File: src/rtl/gpu_tile_pkg.sv
// Shared tile geometry and reader state encoding for the GPU tile datapath.
//   TILE_DIM x TILE_DIM tiles of PIXEL_W-bit pixels, stride-addressed rows.
package gpu_tile_pkg;

    localparam int unsigned TILE_DIM       = 32;
    localparam int unsigned TILE_LOG2      = 5;
    localparam int unsigned PIXEL_W        = 16;
    localparam int unsigned TILE_ROW_BYTES = TILE_DIM * (PIXEL_W / 8);
    // Offset from the last pixel of a row back to the row start.
    localparam int unsigned ROW_WRAP_BYTES = TILE_ROW_BYTES - (PIXEL_W / 8);
    localparam int unsigned ADDR_W         = 32;

    typedef enum logic [2:0] {
        RD_IDLE   = 3'd0,
        RD_HDR_HI = 3'd1,
        RD_HDR_LO = 3'd2,
        RD_ISSUE  = 3'd3,
        RD_DRAIN  = 3'd4
    } rd_state_e;

endpackage

File: src/rtl/fifo_reader_rbuf.sv
// Return buffer for fifo_reader: DEPTH-deep synchronous FIFO with occupancy.
//   clk, resetn          : clock, asynchronous active-low reset
//   wr_en_i, wr_data_i   : push (caller guarantees no overflow)
//   rd_en_i, rd_data_o   : pop; rd_data_o is the head, valid while count_o != 0
//   count_o              : current occupancy
module fifo_reader_rbuf #(
    parameter int unsigned DEPTH = 4,
    parameter int unsigned WIDTH = 16
) (
    input  logic                         clk,
    input  logic                         resetn,
    input  logic                         wr_en_i,
    input  logic [WIDTH-1:0]             wr_data_i,
    input  logic                         rd_en_i,
    output logic [WIDTH-1:0]             rd_data_o,
    output logic [$clog2(DEPTH+1)-1:0]   count_o
);

    localparam int unsigned PTR_W = $clog2(DEPTH);
    localparam int unsigned CNT_W = $clog2(DEPTH + 1);

    logic [WIDTH-1:0] mem_q [DEPTH];
    logic [PTR_W-1:0] wr_ptr_q, wr_ptr_d;
    logic [PTR_W-1:0] rd_ptr_q, rd_ptr_d;
    logic [CNT_W-1:0] count_q,  count_d;

    // Pointer and occupancy update; DEPTH is a power of two so pointers wrap naturally.
    always_comb begin
        wr_ptr_d = wr_ptr_q;
        rd_ptr_d = rd_ptr_q;
        count_d  = count_q;
        if (wr_en_i) wr_ptr_d = wr_ptr_q + PTR_W'(1);
        if (rd_en_i) rd_ptr_d = rd_ptr_q + PTR_W'(1);
        case ({wr_en_i, rd_en_i})
            2'b10:   count_d = count_q + CNT_W'(1);
            2'b01:   count_d = count_q - CNT_W'(1);
            default: count_d = count_q;
        endcase
    end

    always_ff @(posedge clk or negedge resetn) begin
        if (!resetn) begin
            wr_ptr_q <= '0;
            rd_ptr_q <= '0;
            count_q  <= '0;
        end else begin
            wr_ptr_q <= wr_ptr_d;
            rd_ptr_q <= rd_ptr_d;
            count_q  <= count_d;
        end
    end

    // Storage needs no reset: only slots covered by count_q are ever read out.
    always_ff @(posedge clk) begin
        if (wr_en_i) mem_q[wr_ptr_q] <= wr_data_i;
    end

    assign rd_data_o = mem_q[rd_ptr_q];
    assign count_o   = count_q;

endmodule

File: src/rtl/fifo_reader.sv
// Tile read master: fetches a 32x32 tile of 16-bit pixels over Avalon-MM and
// pushes it row-major into a downstream FIFO.
//   clk, resetn                 : clock, asynchronous active-low reset
//   stride, cmd_addr, cmd_valid : row pitch (bytes), tile base, command request
//   cmd_ready, busy, done       : command handshake / activity / completion pulse
//   master_*                    : Avalon-MM read master
//   fifo_data, fifo_write       : push side of downstream FIFO, fifo_full backpressure
// Build option FIFO_READER_HEADER_EN: prefix each tile with two header words
// (base address high half, then low half) ahead of the pixels.
module fifo_reader
    import gpu_tile_pkg::*;
#(
    parameter int unsigned MAX_PENDING = 4
) (
    input  logic        clk,
    input  logic        resetn,
    input  logic [15:0] stride,
    input  logic [31:0] cmd_addr,
    input  logic        cmd_valid,
    output logic        cmd_ready,
    output logic        busy,
    output logic        done,
    output logic [31:0] master_address,
    output logic        master_read,
    input  logic        master_wait_request,
    input  logic [15:0] master_read_data,
    input  logic        master_read_data_valid,
    output logic [15:0] fifo_data,
    output logic        fifo_write,
    input  logic        fifo_full
);

    localparam int unsigned PEND_W = $clog2(MAX_PENDING + 1);
    localparam int unsigned OCC_W  = PEND_W + 1;
    localparam logic [TILE_LOG2-1:0] IDX_LAST = TILE_LOG2'(TILE_DIM - 1);

`ifdef FIFO_READER_HEADER_EN
    localparam rd_state_e FIRST_ACTIVE = RD_HDR_HI;
`else
    localparam rd_state_e FIRST_ACTIVE = RD_ISSUE;
`endif

    rd_state_e              state_q, state_d;
    logic [ADDR_W-1:0]      addr_q, addr_d;
    logic [TILE_LOG2-1:0]   col_q, col_d;
    logic [TILE_LOG2-1:0]   line_q, line_d;
    logic [PEND_W-1:0]      pending_q, pending_d;
    logic                   done_q, done_d;

    logic [PEND_W-1:0]      buf_count;
    logic [PIXEL_W-1:0]     buf_head;
    logic [OCC_W-1:0]       occ;
    logic                   cmd_fire, rd_fire, last_read, buf_pop;

    assign occ       = OCC_W'(pending_q) + OCC_W'(buf_count);
    assign cmd_fire  = cmd_valid & cmd_ready;
    assign rd_fire   = master_read & ~master_wait_request;
    assign last_read = rd_fire & (col_q == IDX_LAST) & (line_q == IDX_LAST);
    assign buf_pop   = (buf_count != '0) & ~fifo_full;

    // Return buffer absorbs every read response; its occupancy gates issue.
    fifo_reader_rbuf #(
        .DEPTH (MAX_PENDING),
        .WIDTH (PIXEL_W)
    ) u_rbuf (
        .clk       (clk),
        .resetn    (resetn),
        .wr_en_i   (master_read_data_valid),
        .wr_data_i (master_read_data),
        .rd_en_i   (buf_pop),
        .rd_data_o (buf_head),
        .count_o   (buf_count)
    );

    // State register.
    always_ff @(posedge clk or negedge resetn) begin
        if (!resetn) state_q <= RD_IDLE;
        else         state_q <= state_d;
    end

    // Next-state logic; done fires on the DRAIN->IDLE transition.
    always_comb begin
        state_d = state_q;
        done_d  = 1'b0;
        case (state_q)
            RD_IDLE:   if (cmd_fire) state_d = FIRST_ACTIVE;
`ifdef FIFO_READER_HEADER_EN
            RD_HDR_HI: if (!fifo_full) state_d = RD_HDR_LO;
            RD_HDR_LO: if (!fifo_full) state_d = RD_ISSUE;
`endif
            RD_ISSUE:  if (last_read) state_d = RD_DRAIN;
            RD_DRAIN: begin
                if ((pending_q == '0) && (buf_count == '0)) begin
                    state_d = RD_IDLE;
                    done_d  = 1'b1;
                end
            end
            default:   state_d = RD_IDLE;
        endcase
    end

    // Output decode. Reads stay asserted under waitrequest because occupancy
    // can only fall while no read is accepted.
    always_comb begin
        cmd_ready      = 1'b0;
        busy           = 1'b1;
        master_read    = 1'b0;
        master_address = addr_q;
        done           = done_q;
        fifo_write     = buf_pop;
        fifo_data      = buf_pop ? buf_head : '0;
        case (state_q)
            RD_IDLE: begin
                cmd_ready = 1'b1;
                busy      = 1'b0;
            end
            RD_ISSUE:  master_read = (occ < OCC_W'(MAX_PENDING));
`ifdef FIFO_READER_HEADER_EN
            RD_HDR_HI: begin
                fifo_write = ~fifo_full;
                fifo_data  = addr_q[31:16];
            end
            RD_HDR_LO: begin
                fifo_write = ~fifo_full;
                fifo_data  = addr_q[15:0];
            end
`endif
            default: ;
        endcase
    end

    // Address walker and outstanding-read counter.
    always_comb begin
        addr_d    = addr_q;
        col_d     = col_q;
        line_d    = line_q;
        pending_d = pending_q;
        if (cmd_fire) begin
            addr_d = {cmd_addr[31:1], 1'b0};
            col_d  = '0;
            line_d = '0;
        end else if (rd_fire) begin
            col_d = col_q + TILE_LOG2'(1);
            if (col_q == IDX_LAST) begin
                addr_d = addr_q + ADDR_W'(stride) - ADDR_W'(ROW_WRAP_BYTES);
                line_d = line_q + TILE_LOG2'(1);
            end else begin
                addr_d = addr_q + ADDR_W'(2);
            end
        end
        case ({rd_fire, master_read_data_valid})
            2'b10:   pending_d = pending_q + PEND_W'(1);
            2'b01:   pending_d = pending_q - PEND_W'(1);
            default: pending_d = pending_q;
        endcase
    end

    always_ff @(posedge clk or negedge resetn) begin
        if (!resetn) begin
            addr_q    <= '0;
            col_q     <= '0;
            line_q    <= '0;
            pending_q <= '0;
            done_q    <= 1'b0;
        end else begin
            addr_q    <= addr_d;
            col_q     <= col_d;
            line_q    <= line_d;
            pending_q <= pending_d;
            done_q    <= done_d;
        end
    end

endmodule
File: config.mk
export PLATFORM = asap7
export DESIGN_NAME = fifo_reader
export DESIGN_NICKNAME = d
export VERILOG_FILES = /design/src/rtl/gpu_tile_pkg.sv /design/src/rtl/fifo_reader_rbuf.sv /design/src/rtl/fifo_reader.sv
export SDC_FILE = /design/constraint.sdc
export NUM_CORES = 1
export LEC_CHECK = 0
export BUFFER_PORTS_ARGS = -buffer_cell BUFx2_ASAP7_75t_R
export CORE_AREA = 1.2 1.2 19 19.2
export CORNER = BC
export CTS_CLUSTER_DIAMETER = 40
export CTS_CLUSTER_SIZE = 30
export DETAILED_ROUTE_END_ITERATION = 10
export DIE_AREA = 0 0 20.2 20.4
export HOLD_SLACK_MARGIN = 12.0
export PLACE_DENSITY = 0.65
export REMOVE_ABC_BUFFERS = 1
export SKIP_LAST_GASP = 1
export SYNTH_ARGS = -nofsm -noshare
export SYNTH_HDL_FRONTEND = slang
export SYNTH_SLANG_ARGS = --single-unit
File: constraint.sdc
# times in ps, capacitances in fF
create_clock -name clk -period 395 [get_ports clk]
set_input_delay 19.75 -clock clk [delete_from_list [all_inputs] [get_ports clk]]
set_output_delay 19.75 -clock clk [all_outputs]
set_load 5 [all_outputs]
File: asap7_excerpts/config.mk
# Some lines of asap7/config.mk
# The design's config.mk overrides what is set with ?=.
export DONT_USE_CELLS          = *x1p*_ASAP7* *xp*_ASAP7*
export DONT_USE_CELLS          += SDF* ICG*
export IO_PLACER_H             ?= M4
export IO_PLACER_V             ?= M5
export PLACE_DENSITY ?= 0.60
export MIN_ROUTING_LAYER       ?= M2
export MIN_CLK_ROUTING_LAYER   ?= M4
export MAX_ROUTING_LAYER       ?= M7
File: asap7_excerpts/tech.lef
# Some lines of asap7/lef/asap7_tech_1x_201209.lef
LAYER M1
  TYPE ROUTING ;
  DIRECTION VERTICAL ;
  PITCH 0.036 ;
  WIDTH 0.018 ;
END M1
LAYER M2
  TYPE ROUTING ;
  DIRECTION HORIZONTAL ;
  WIDTH 0.018 ;
  PITCH 0.045 0.036 ;
END M2
LAYER M3
  TYPE ROUTING ;
  DIRECTION VERTICAL ;
  PITCH 0.036 ;
  WIDTH 0.018 ;
END M3
LAYER M4
  TYPE ROUTING ;
  DIRECTION HORIZONTAL ;
  PITCH 0.048 ;
  WIDTH 0.024 ;
END M4
LAYER M5
  TYPE ROUTING ;
  DIRECTION VERTICAL ;
  PITCH 0.048 ;
  WIDTH 0.024 ;
END M5
LAYER M6
  TYPE ROUTING ;
  DIRECTION HORIZONTAL ;
  PITCH 0.064 ;
  WIDTH 0.032 ;
END M6
LAYER M7
  TYPE ROUTING ;
  DIRECTION VERTICAL ;
  PITCH 0.064 ;
  WIDTH 0.032 ;
  TYPE ROUTING ;
  DIRECTION VERTICAL ;
END M7
# Some lines of asap7/lef/asap7sc7p5t_28_R_1x_220121a.lef
SITE asap7sc7p5t
  CLASS CORE ;
  SIZE 0.054 BY 0.270 ;
END asap7sc7p5t
File: asap7_excerpts/setRC.tcl
# Some lines of asap7/setRC.tcl
# kohm/um and fF/um, for estimates until the routed wires are extracted.
set_layer_rc -layer M2 -resistance 4.62311E-02 -capacitance 1.84542E-01
set_layer_rc -layer M3 -resistance 3.63251E-02 -capacitance 1.53955E-01
set_layer_rc -layer M4 -resistance 2.03083E-02 -capacitance 1.89434E-01
set_layer_rc -layer M5 -resistance 1.93005E-02 -capacitance 1.71593E-01
set_layer_rc -layer M6 -resistance 1.18619E-02 -capacitance 1.76146E-01
set_layer_rc -layer M7 -resistance 1.25311E-02 -capacitance 1.47030E-01
set_wire_rc -signal -resistance 3.23151E-02 -capacitance 1.73323E-01
set_wire_rc -clock -resistance 5.13971E-02 -capacitance 1.44549E-01
File: asap7_excerpts/cells.lib
/* Parts of the Liberty data used for synthesis and timing (excerpt, values as in the source).
   Cells: for some kinds of gate, the type with the most total area after synthesis. It also covers
   part of the worst setup path after synthesis. Delay tables are given for some arcs of that path,
   cut to the rows and columns near its slews and loads. Of an arc's conditions, only those that set
   its delay on the path are kept. Units and nominal conditions, the same in each file, are given
   once. Other cells, attributes and tables are omitted. */
/* asap7/lib/NLDM/asap7sc7p5t_AO_RVT_FF_nldm_211120.lib.gz */
library (asap7sc7p5t_AO_RVT_FF_nldm_211120) {
  delay_model : table_lookup;
  capacitive_load_unit (1,ff);
  leakage_power_unit : "1pW";
  time_unit : "1ps";
  voltage_unit : "1V";
  nom_temperature : 0;
  nom_voltage : 0.77;
  operating_conditions (PVT_0P77V_0C) {
    process : 1;
    temperature : 0;
    voltage : 0.77;
  }
  lu_table_template (delay_template_7x7_x1) {
    variable_1 : input_net_transition;
    variable_2 : total_output_net_capacitance;
  }
  cell (AO21x1_ASAP7_75t_R) {
    area : 0.08748;
    leakage_power () {
      value : 82.0151;
    }
    pin (Y) {
      direction : output;
      function : "(A1 * A2) + (B)";
      timing () {
        related_pin : "B";
        timing_sense : positive_unate;
        timing_type : combinational;
        when : "(!A1 * A2)";
        cell_fall (delay_template_7x7_x1) {
          index_1 ("5, 10");
          index_2 ("0.72, 1.44");
          values ( \
            "14.9859, 17.1689", \
            "16.1007, 18.2854" \
          );
        }
      }
    }
    pin (A1) {
      direction : input;
      capacitance : 0.620008;
    }
    pin (A2) {
      direction : input;
      capacitance : 0.634173;
    }
    pin (B) {
      direction : input;
      capacitance : 0.634463;
    }
  }
}
/* asap7/lib/NLDM/asap7sc7p5t_INVBUF_RVT_FF_nldm_220122.lib.gz */
library (asap7sc7p5t_INVBUF_RVT_FF_nldm_211120) {
  lu_table_template (delay_template_7x7_x1) {
    variable_1 : input_net_transition;
    variable_2 : total_output_net_capacitance;
  }
  cell (BUFx6f_ASAP7_75t_R) {
    area : 0.1458;
    pin (Y) {
      direction : output;
      function : "A";
      timing () {
        related_pin : "A";
        timing_sense : positive_unate;
        timing_type : combinational;
        cell_fall (delay_template_7x7_x1) {
          index_1 ("10, 20, 40");
          index_2 ("2.88, 5.76, 11.52");
          values ( \
            "13.3651, 14.9841, 17.745", \
            "16.4406, 18.0847, 20.795", \
            "20.8547, 22.59, 25.426" \
          );
        }
      }
    }
    pin (A) {
      direction : input;
      capacitance : 1.33316;
    }
  }
}
/* asap7/lib/NLDM/asap7sc7p5t_OA_RVT_FF_nldm_211120.lib.gz */
library (asap7sc7p5t_OA_RVT_FF_nldm_211120) {
  lu_table_template (delay_template_7x7_x1) {
    variable_1 : input_net_transition;
    variable_2 : total_output_net_capacitance;
  }
  cell (OA211x2_ASAP7_75t_R) {
    area : 0.11664;
    pin (Y) {
      direction : output;
      function : "(A1 * B * C) + (A2 * B * C)";
      timing () {
        related_pin : "B";
        timing_sense : positive_unate;
        timing_type : combinational;
        when : "(A1 * A2 * C)";
        cell_fall (delay_template_7x7_x1) {
          index_1 ("5, 10");
          index_2 ("1.44, 2.88");
          values ( \
            "25.5709, 28.4498", \
            "27.1545, 30.0301" \
          );
        }
      }
    }
    pin (A1) {
      direction : input;
      capacitance : 0.541166;
    }
    pin (A2) {
      direction : input;
      capacitance : 0.570419;
    }
    pin (B) {
      direction : input;
      capacitance : 0.437017;
    }
    pin (C) {
      direction : input;
      capacitance : 0.447261;
    }
  }
}
/* asap7/lib/NLDM/asap7sc7p5t_SIMPLE_RVT_FF_nldm_211120.lib.gz */
library (asap7sc7p5t_SIMPLE_RVT_FF_nldm_250407) {
  lu_table_template (delay_template_7x7) {
    variable_1 : input_net_transition;
    variable_2 : total_output_net_capacitance;
  }
  cell (OR4x2_ASAP7_75t_R) {
    area : 0.11664;
    pin (Y) {
      direction : output;
      function : "(A) + (B) + (C) + (D)";
      timing () {
        related_pin : "D";
        timing_sense : positive_unate;
        timing_type : combinational;
        cell_fall (delay_template_7x7) {
          index_1 ("5, 10, 20");
          index_2 ("2.88, 5.76, 11.52");
          values ( \
            "34.883, 40.1276, 48.715", \
            "35.6892, 40.9294, 49.5161", \
            "37.1541, 42.398, 50.9912" \
          );
        }
      }
    }
    pin (A) {
      direction : input;
      capacitance : 0.656953;
    }
    pin (B) {
      direction : input;
      capacitance : 0.61397;
    }
    pin (C) {
      direction : input;
      capacitance : 0.611683;
    }
    pin (D) {
      direction : input;
      capacitance : 0.629715;
    }
  }
  cell (XNOR2x2_ASAP7_75t_R) {
    area : 0.16038;
    cell_leakage_power : 154.365;
    leakage_power () {
      value : 154.365;
    }
    pin (Y) {
      direction : output;
      function : "(A * B) + (!A * !B)";
    }
    pin (A) {
      direction : input;
      capacitance : 1.08224;
    }
    pin (B) {
      direction : input;
      capacitance : 1.01434;
    }
  }
}
/* asap7/lib/NLDM/asap7sc7p5t_SEQ_RVT_FF_nldm_220123.lib */
library (asap7sc7p5t_SEQ_RVT_FF_nldm_220123) {
  cell (DFFASRHQNx1_ASAP7_75t_R) {
    area : 0.37908;
    leakage_power () {
      value : 190.671;
    }
    pin (QN) {
      direction : output;
      function : "IQN";
    }
    pin (CLK) {
      direction : input;
      capacitance : 0.503152;
    }
    pin (D) {
      direction : input;
      capacitance : 0.623429;
    }
    pin (RESETN) {
      direction : input;
      capacitance : 0.802909;
    }
    pin (SETN) {
      direction : input;
      capacitance : 1.16446;
    }
    ff (IQN,IQNN) {
      clear : "!SETN";
      clocked_on : "CLK";
      next_state : "!D";
      preset : "!RESETN";
    }
  }
}
# Word level (Yosys, flattened, before mapping)
# Memories as Yosys holds them, arrays and structs flattened.
# Cells that the tools add are included.
# word_totals
ff_bits,56
ramBits,64
output_inout_bits,53
word_cells,74
mem_count,1
# mem_list
memory,depth,word_bits,rd,rd_clocked_by_memory_dff,write_ports,line_no,source
u_rbuf.mem_q,4,16,1,0,1,fifo_reader_rbuf.sv:22,logic [WIDTH-1:0] mem_q [DEPTH];
# op_classes
addsub,12
order_cmp,1
n_eq_ne,11
mux,22
bitwise,7
reduce_logical,11
# ops
operator,count
$mux W32,3
$add A32 B16 Y32,1
$add A32 B2 Y32 const B,1
$sub A32 B6 Y32 const B,1
$mux W5,5
$mux W16,1
$pmux W3 S2,2
$add A5 B1 Y5 const B,2
$eq A5 B5 Y1 const B,2
$logic_not A3 Y1,3
$mux W3,3
$pmux W3 S3,1
$reduce_bool A2 Y1,4
$mux W1,7
$add A3 B1 Y3 const B,2
$ne A2 B2 Y1 const B,3
$sub A3 B1 Y3 const B,2
$and A1 B1 Y1,5
$add A2 B1 Y2 const B,2
$add A3 B3 Y4,1
$eq A2 B1 Y1 const B,2
$eq A2 B2 Y1 const B,2
$lt A4 B3 Y1 const B,1
$eq A3 B2 Y1 const B,1
other kinds (6),7

# Logic depth before layout (Yosys ltp)
# logic_depth
ltp_word,8
depth_mapped,13

# By module
# A second synthesis with hierarchy kept.
# unflattened
hier_cells,1207
area_unflattened_um2,145.756
# modules_own_cells
mod,n_inst,cells_per_inst,area_per_inst_um2
fifo_reader,1,843,98.561
fifo_reader_rbuf,1,364,47.195

# Least setup slack after synthesis
# Ideal clock, no wire load.
# synth_path
kind,reg2reg
from,register addr_q[5] (netlist: master_address[5])
to,register addr_q[26] (netlist: master_address[26])
setup_ps,5.9
arrival_time_ps,351.8
t_required_ps,389.1
setup_slack_ps,37.3
stages_incl_launch_ff,12
path_buffers,1
path_cell_list,DFFASRHQNx1 -> BUFx6f -> OR5x1 -> OR5x1 -> OR3x2 -> OR3x2 -> OR4x2 -> OR3x2 -> XNOR2x1 -> AO21x1 -> AO21x1 -> OA211x2
# synth_between
elab_chain_cells,5
word_cells_on_any_way,6
classes_between,3 x add/sub; 3 x mux
# synth_rtl
item,line_no,source
"start, declared",fifo_reader.sv:44,"logic [ADDR_W-1:0] addr_q, addr_d;"
"start signal, assigned",fifo_reader.sv:166,addr_q <= addr_d;
$add A32 B16 Y32,fifo_reader.sv:145,addr_d = addr_q + ADDR_W'(stride) - ADDR_W'(ROW_WRAP_BYTES);
$sub A32 B6 Y32,fifo_reader.sv:145,
$mux W32 *,fifo_reader.sv:144,if (col_q == IDX_LAST) begin
$mux W32 *,fifo_reader.sv:142,end else if (rd_fire) begin
$mux W32 *,fifo_reader.sv:138,if (cmd_fire) begin
# Every way passes the cells marked *; elsewhere a longest branch is shown, timed or not. The select of a mux whose other input is x is not followed.
# A chain may end at the register's enable or synchronous reset.

# Final worst setup path
# layout_path
from,register addr_q[5] (netlist: master_address[5])
to,register addr_q[29] (netlist: master_address[29])
# Same word-level chain as after synthesis.

# The excerpt's cells in the synthesized netlist
# synth_cells_by_type
lib_cell,count,area_um2
DFFASRHQNx1,55,20.849
AO21x1,147,12.860
XNOR2x2,68,10.906
OA211x2,69,8.048
BUFx6f,2,0.292
OR4x2,1,0.117
other types (37),825,87.451
total,1167,140.522

# Worst setup path after synthesis, arc by arc
# Ideal clock, no wire load.
# synth_launch
kind,reg2reg
launch_clock_arrival_ps,0.0
# synth_path_arcs
lib_cell,arc,edge_in_out,input_transition_ps,fanout,load_cap_fF,cell_delay_ps
DFFASRHQNx1,CLK->QN,rise->fall,0.0,1,1.33,38.3
BUFx6f,A->Y,fall->fall,18.3,7,5.56,17.5
OR5x1,E->Y,fall->fall,8.4,5,4.00,43.7
OR5x1,E->Y,fall->fall,27.9,5,4.14,46.8
OR3x2,B->Y,fall->fall,28.6,6,3.94,33.7
OR3x2,C->Y,fall->fall,16.8,5,3.86,31.0
OR4x2,D->Y,fall->fall,16.4,7,4.86,40.2
OR3x2,C->Y,fall->fall,21.1,3,3.38,30.9
XNOR2x1,B->Y,fall->fall,15.3,1,0.63,15.8
AO21x1,A2->Y,fall->fall,11.4,1,0.63,15.0
AO21x1,B->Y,fall->fall,7.1,1,0.43,14.6
OA211x2,B->Y,fall->fall,6.1,1,0.62,24.3
# synth_capture
arrival_time_ps,351.8
t_required_ps,389.1
setup_slack_ps,37.3

==> results.toml <==
[clock_network]
path_clk_slew_ps = 11
clk-insertion-delay-late_ps = 64
clk_buf_depth = 2
maximum_level_of_the_cts_h_tree = 4
cts_hold_buf = 204
total_setup_buffers_inserted_after_cts = 0
post_cts.resized_instances = 0
cts-buffers-inserted = 17
cts_tree = "done"
tritoncts_num_sinks = 119
clk_root_buffer_cell = "BUFx4"

[timing]
worst_slew_pin_slew_ps = 208
fin_setup_tns_ps = 0
min_period_over_period_pct = 93.4
fin_crit_ps = 369
report.final.setup_viol = 0
report.final.slew_viol_count = 0
max_slew_margin_pct = 34.9
skew_ps = 4.81
final_hold_viol_count = 0
fmax_ghz = 2.71
setup_repair_after_global_routing_missed_its_margin = "no"

[min_path]
hold_start = "stride[0]"
holdPathStages = 5
hold_path_class = "in2reg"
min_delay_worst_endpoint = "master_address[0]"

[power]
internal_power_mw = 2.63
switchingPower_mw = 1.77
pwr_cell_area_nw_per_um2 = 25600
combinationalPowerShare_pct = 62.9
p_seq_share_pct = 24.5
switching_share_pct = 40.2
power_frac_clock_pct = 12.6
vdd_drop_max_v = 0.00610
power_mw = 4.40
p_leak_nw = 105

[critical_path]
crit_type = "reg2reg"
cp_data_required_time_ps = 453
reg2reg_to = "master_address[29]"
startpoint_kind_of_the_worst_setup_timing_path = "flip-flop"
cp-end-kind = "flip-flop"
crit_path_max_fanout = 7
critical-path-top-delay-family = "simple AND/OR/NAND/NOR gates"
critical_path.cell_chain = "OR5x1 -> OR5x1 -> OR3x2 -> OR3x2 -> OR4x2 -> OR3x1 -> XNOR2x1 -> AO21x1 -> AO21x1 -> AO32x1 -> BUFx2 -> BUFx2"
critPathMaxStageDelay_ps = 48
timing.rr.start = "master_address[5]"
ff2ff_path_depth = 12
critical_path.n_buffers_inverters = 2
crit_slowest_cell = "OR5x1"
arrival_time_at_the_worst_endpoint_ps = 427
worst_reg_to_reg_setup_slack_ps = 26

[drt]
route.final.wire_length_mm = 3.36
drtAntennaViolNets = 0
drc = 0
drt-wirelength-per-cell_um = 2.04
vias_per_instance = 7.15
initialDrtViolationCount = 310
drt_first_pass_iters = 4
num_vias = 11800

[synth]
synth-seq-cells = 119
synth.top_cell.area_share_pct = 14.8
asyncSetResetFlopFracSynth_pct = 46.2
synthTopCellsByArea = "DFFASRHQNx1, DFFHQNx1, AO21x1, XNOR2x2, NOR2x1"
synthCells = 1167
synth.avg_cell_area_um2 = 0.120
sequential_share_of_the_synthesized_area_pct = 28.1
synth_area_leader_cell = "DFFASRHQNx1"
synth.lib_cells_used.distinct = 43
yosys_most_used_dff = "DFFHQNx1"
total_of_warnings_raised_by_yosys = 1
synth_cell_area_um2 = 141

[final_layout]
total_area_of_multi_input_combinational_cells_um2 = 89.6
final_net_count = 1579
final.fill_count = 1713
diodes = 0
layout-drive-gt1-share_pct = 45.6
area.growth.synth_to_final_pct = 22.4
area_of_all_sequential_standard_cells_um2 = 39.5

[floorplanning]
die_h_um = 20.4
floorplan.die_area_um2 = 412
rows = 66
floorplan.core_area_um2 = 316
start_util_pct = 44.5
top_level_ports = 123
die-width_um = 20.2

[grt]
global_route_wire_length_before_repair_mm = 5.30
track_usage_pct = 9.92
grt_start_max_net_pins = 50
grt_pass1_vias = 10800
grt.overflow.total = 0

[outcome]
outcome = "finished clean"

[place]
numPortBuffers = 121
dp_hpwl_mm = 2.29
gp_routability_congestion = 0.535

[job]
drv.max_cap_violation_count = 0
-- metal layers --
metal | track usage, % | vias up | wire length (um)
M1 | - | 4673 | -
M2 | 22.1 | 6439 | 1280
M3 | 20.8 | 609 | 1680
M4 | 2.60 | 91 | 298
M5 | 2.51 | 0 | 100
M6 | 0 | 0 | 0
M7 | 0 | - | 0
-- area by class of cell --
class | instances | area share, %
multi-input combinational | 847 | 52.1
sequential | 119 | 23.0
timing repair buffer | 351 | 15.1
inverter | 117 | 2.98
clock buffer | 20 | 2.51
tap | 132 | 2.24
tie | 55 | 1.40
clock inverter | 11 | 0.729
-- worst max path at each step --
stage                      start            endpoint  depth (start not counted)
2_1_floorplan  master_address[2]  master_address[26]                         10
3_3_place_gp   master_address[5]  master_address[26]                         10
3_5_place_dp   master_address[5]  master_address[26]                         10
4_1_cts        master_address[5]  master_address[29]                         12
5_1_grt        master_address[5]  master_address[29]                         12
6_report       master_address[5]  master_address[29]                         12
-- worst register-to-register path, stage delays in order, from the launching register on --
cell	delay, ps
DFFASRHQNx1	43
OR5x1	48
OR5x1	42
OR3x2	33
OR3x2	35
OR4x2	43
OR3x1	27
XNOR2x1	16
AO21x1	15
AO21x1	16
AO32x1	21
BUFx2	13
BUFx2	12
-- cell families (layout without fill, tap and decap cells) --
family          after synthesis  after routing  synth area share (%)
compound gates              367            367                  27.9
xor+xnor                     89             89                  10.2
fa+ha+maj                     3              3                 0.332
buf+inv                     200            499                  8.09
flops                       119            119                  28.1
other cells                   1             55                0.0311
simple gates                388            388                  25.4
-- layout by cell type, fill, tap and decap left out, drive strengths merged, types with 9 or more instances in the layout --
cell,n
BUF,371
AO21,147
INV,127
NOR2,94
OA21,77
NAND2,71
XNOR2,70
OA211,69
DFFHQN,64
DFFASRHQN,55
TIEHI,55
AND3,51
OR3,47
AND2,38
OR2,24
OAI21,20
XOR2,19
OR4,17
AND5,16
AND4,15
AOI21,13
AO32,9
AO221,9
OR5,9
-- synthesized netlist by cell type (all sizes together), types with 2 or more instances --
| library cell | count |
|---|---|
| AND2 | 38 |
| OAI21 | 20 |
| AO221 | 9 |
| OR2 | 24 |
| AND3 | 51 |
| AND5 | 16 |
| OA211 | 69 |
| XNOR2 | 70 |
| AND4 | 15 |
| AO32 | 9 |
| NOR2 | 94 |
| AOI211 | 7 |
| OR3 | 47 |
| AO211 | 2 |
| OR4 | 17 |
| NOR3 | 2 |
| XOR2 | 19 |
| NAND2 | 71 |
| MAJ | 2 |
| DFFASRHQN | 55 |
| DFFHQN | 64 |
| OR5 | 9 |
| AOI22 | 3 |
| AO31 | 4 |
| AO21 | 147 |
| AOI21 | 13 |
| NAND3 | 4 |
| INV | 117 |
| OA22 | 3 |
| BUF | 83 |
| OA21 | 77 |
-- stage by stage --
stage               setup WS, ps  area, um2  util [%]  hold slack [ps]  std cells
CTS                         26.2        172      54.4             12.0       1650
detailed placement          45.3        151      48.0             35.5       1415
global route                18.8        172      54.5             13.7       1652
floorplan                   31.7        137         -             2.85       1138
finish                      25.9        172      54.5             15.3       1652
global placement            46.8        151      48.0             34.8       1415
-- power by group through the flow --
| stage | sequential [mW] | clock [mW] | combinational, mW |
|---|---|---|---|
| after floorplan | 1.15 | 0 | 2.14 |
| after global placement | 1.09 | 0 | 2.58 |
| after detailed placement | 1.09 | 0 | 2.59 |
| after CTS | 1.08 | 0.560 | 2.75 |
| after global routing | 1.10 | 0.577 | 2.88 |
| final | 1.08 | 0.555 | 2.76 |
-- flip-flops by register name (all words and copies together) (netlist names) --
signal           count
col_q                5
done                 1
line_q               5
master_address      32
pending_q            3
state_q              2
u_rbuf.count_o       3
u_rbuf.mem_q        64
u_rbuf.rd_ptr_q      2
u_rbuf.wr_ptr_q      2
No activity file was read; power rests on OpenSTA's default activity.
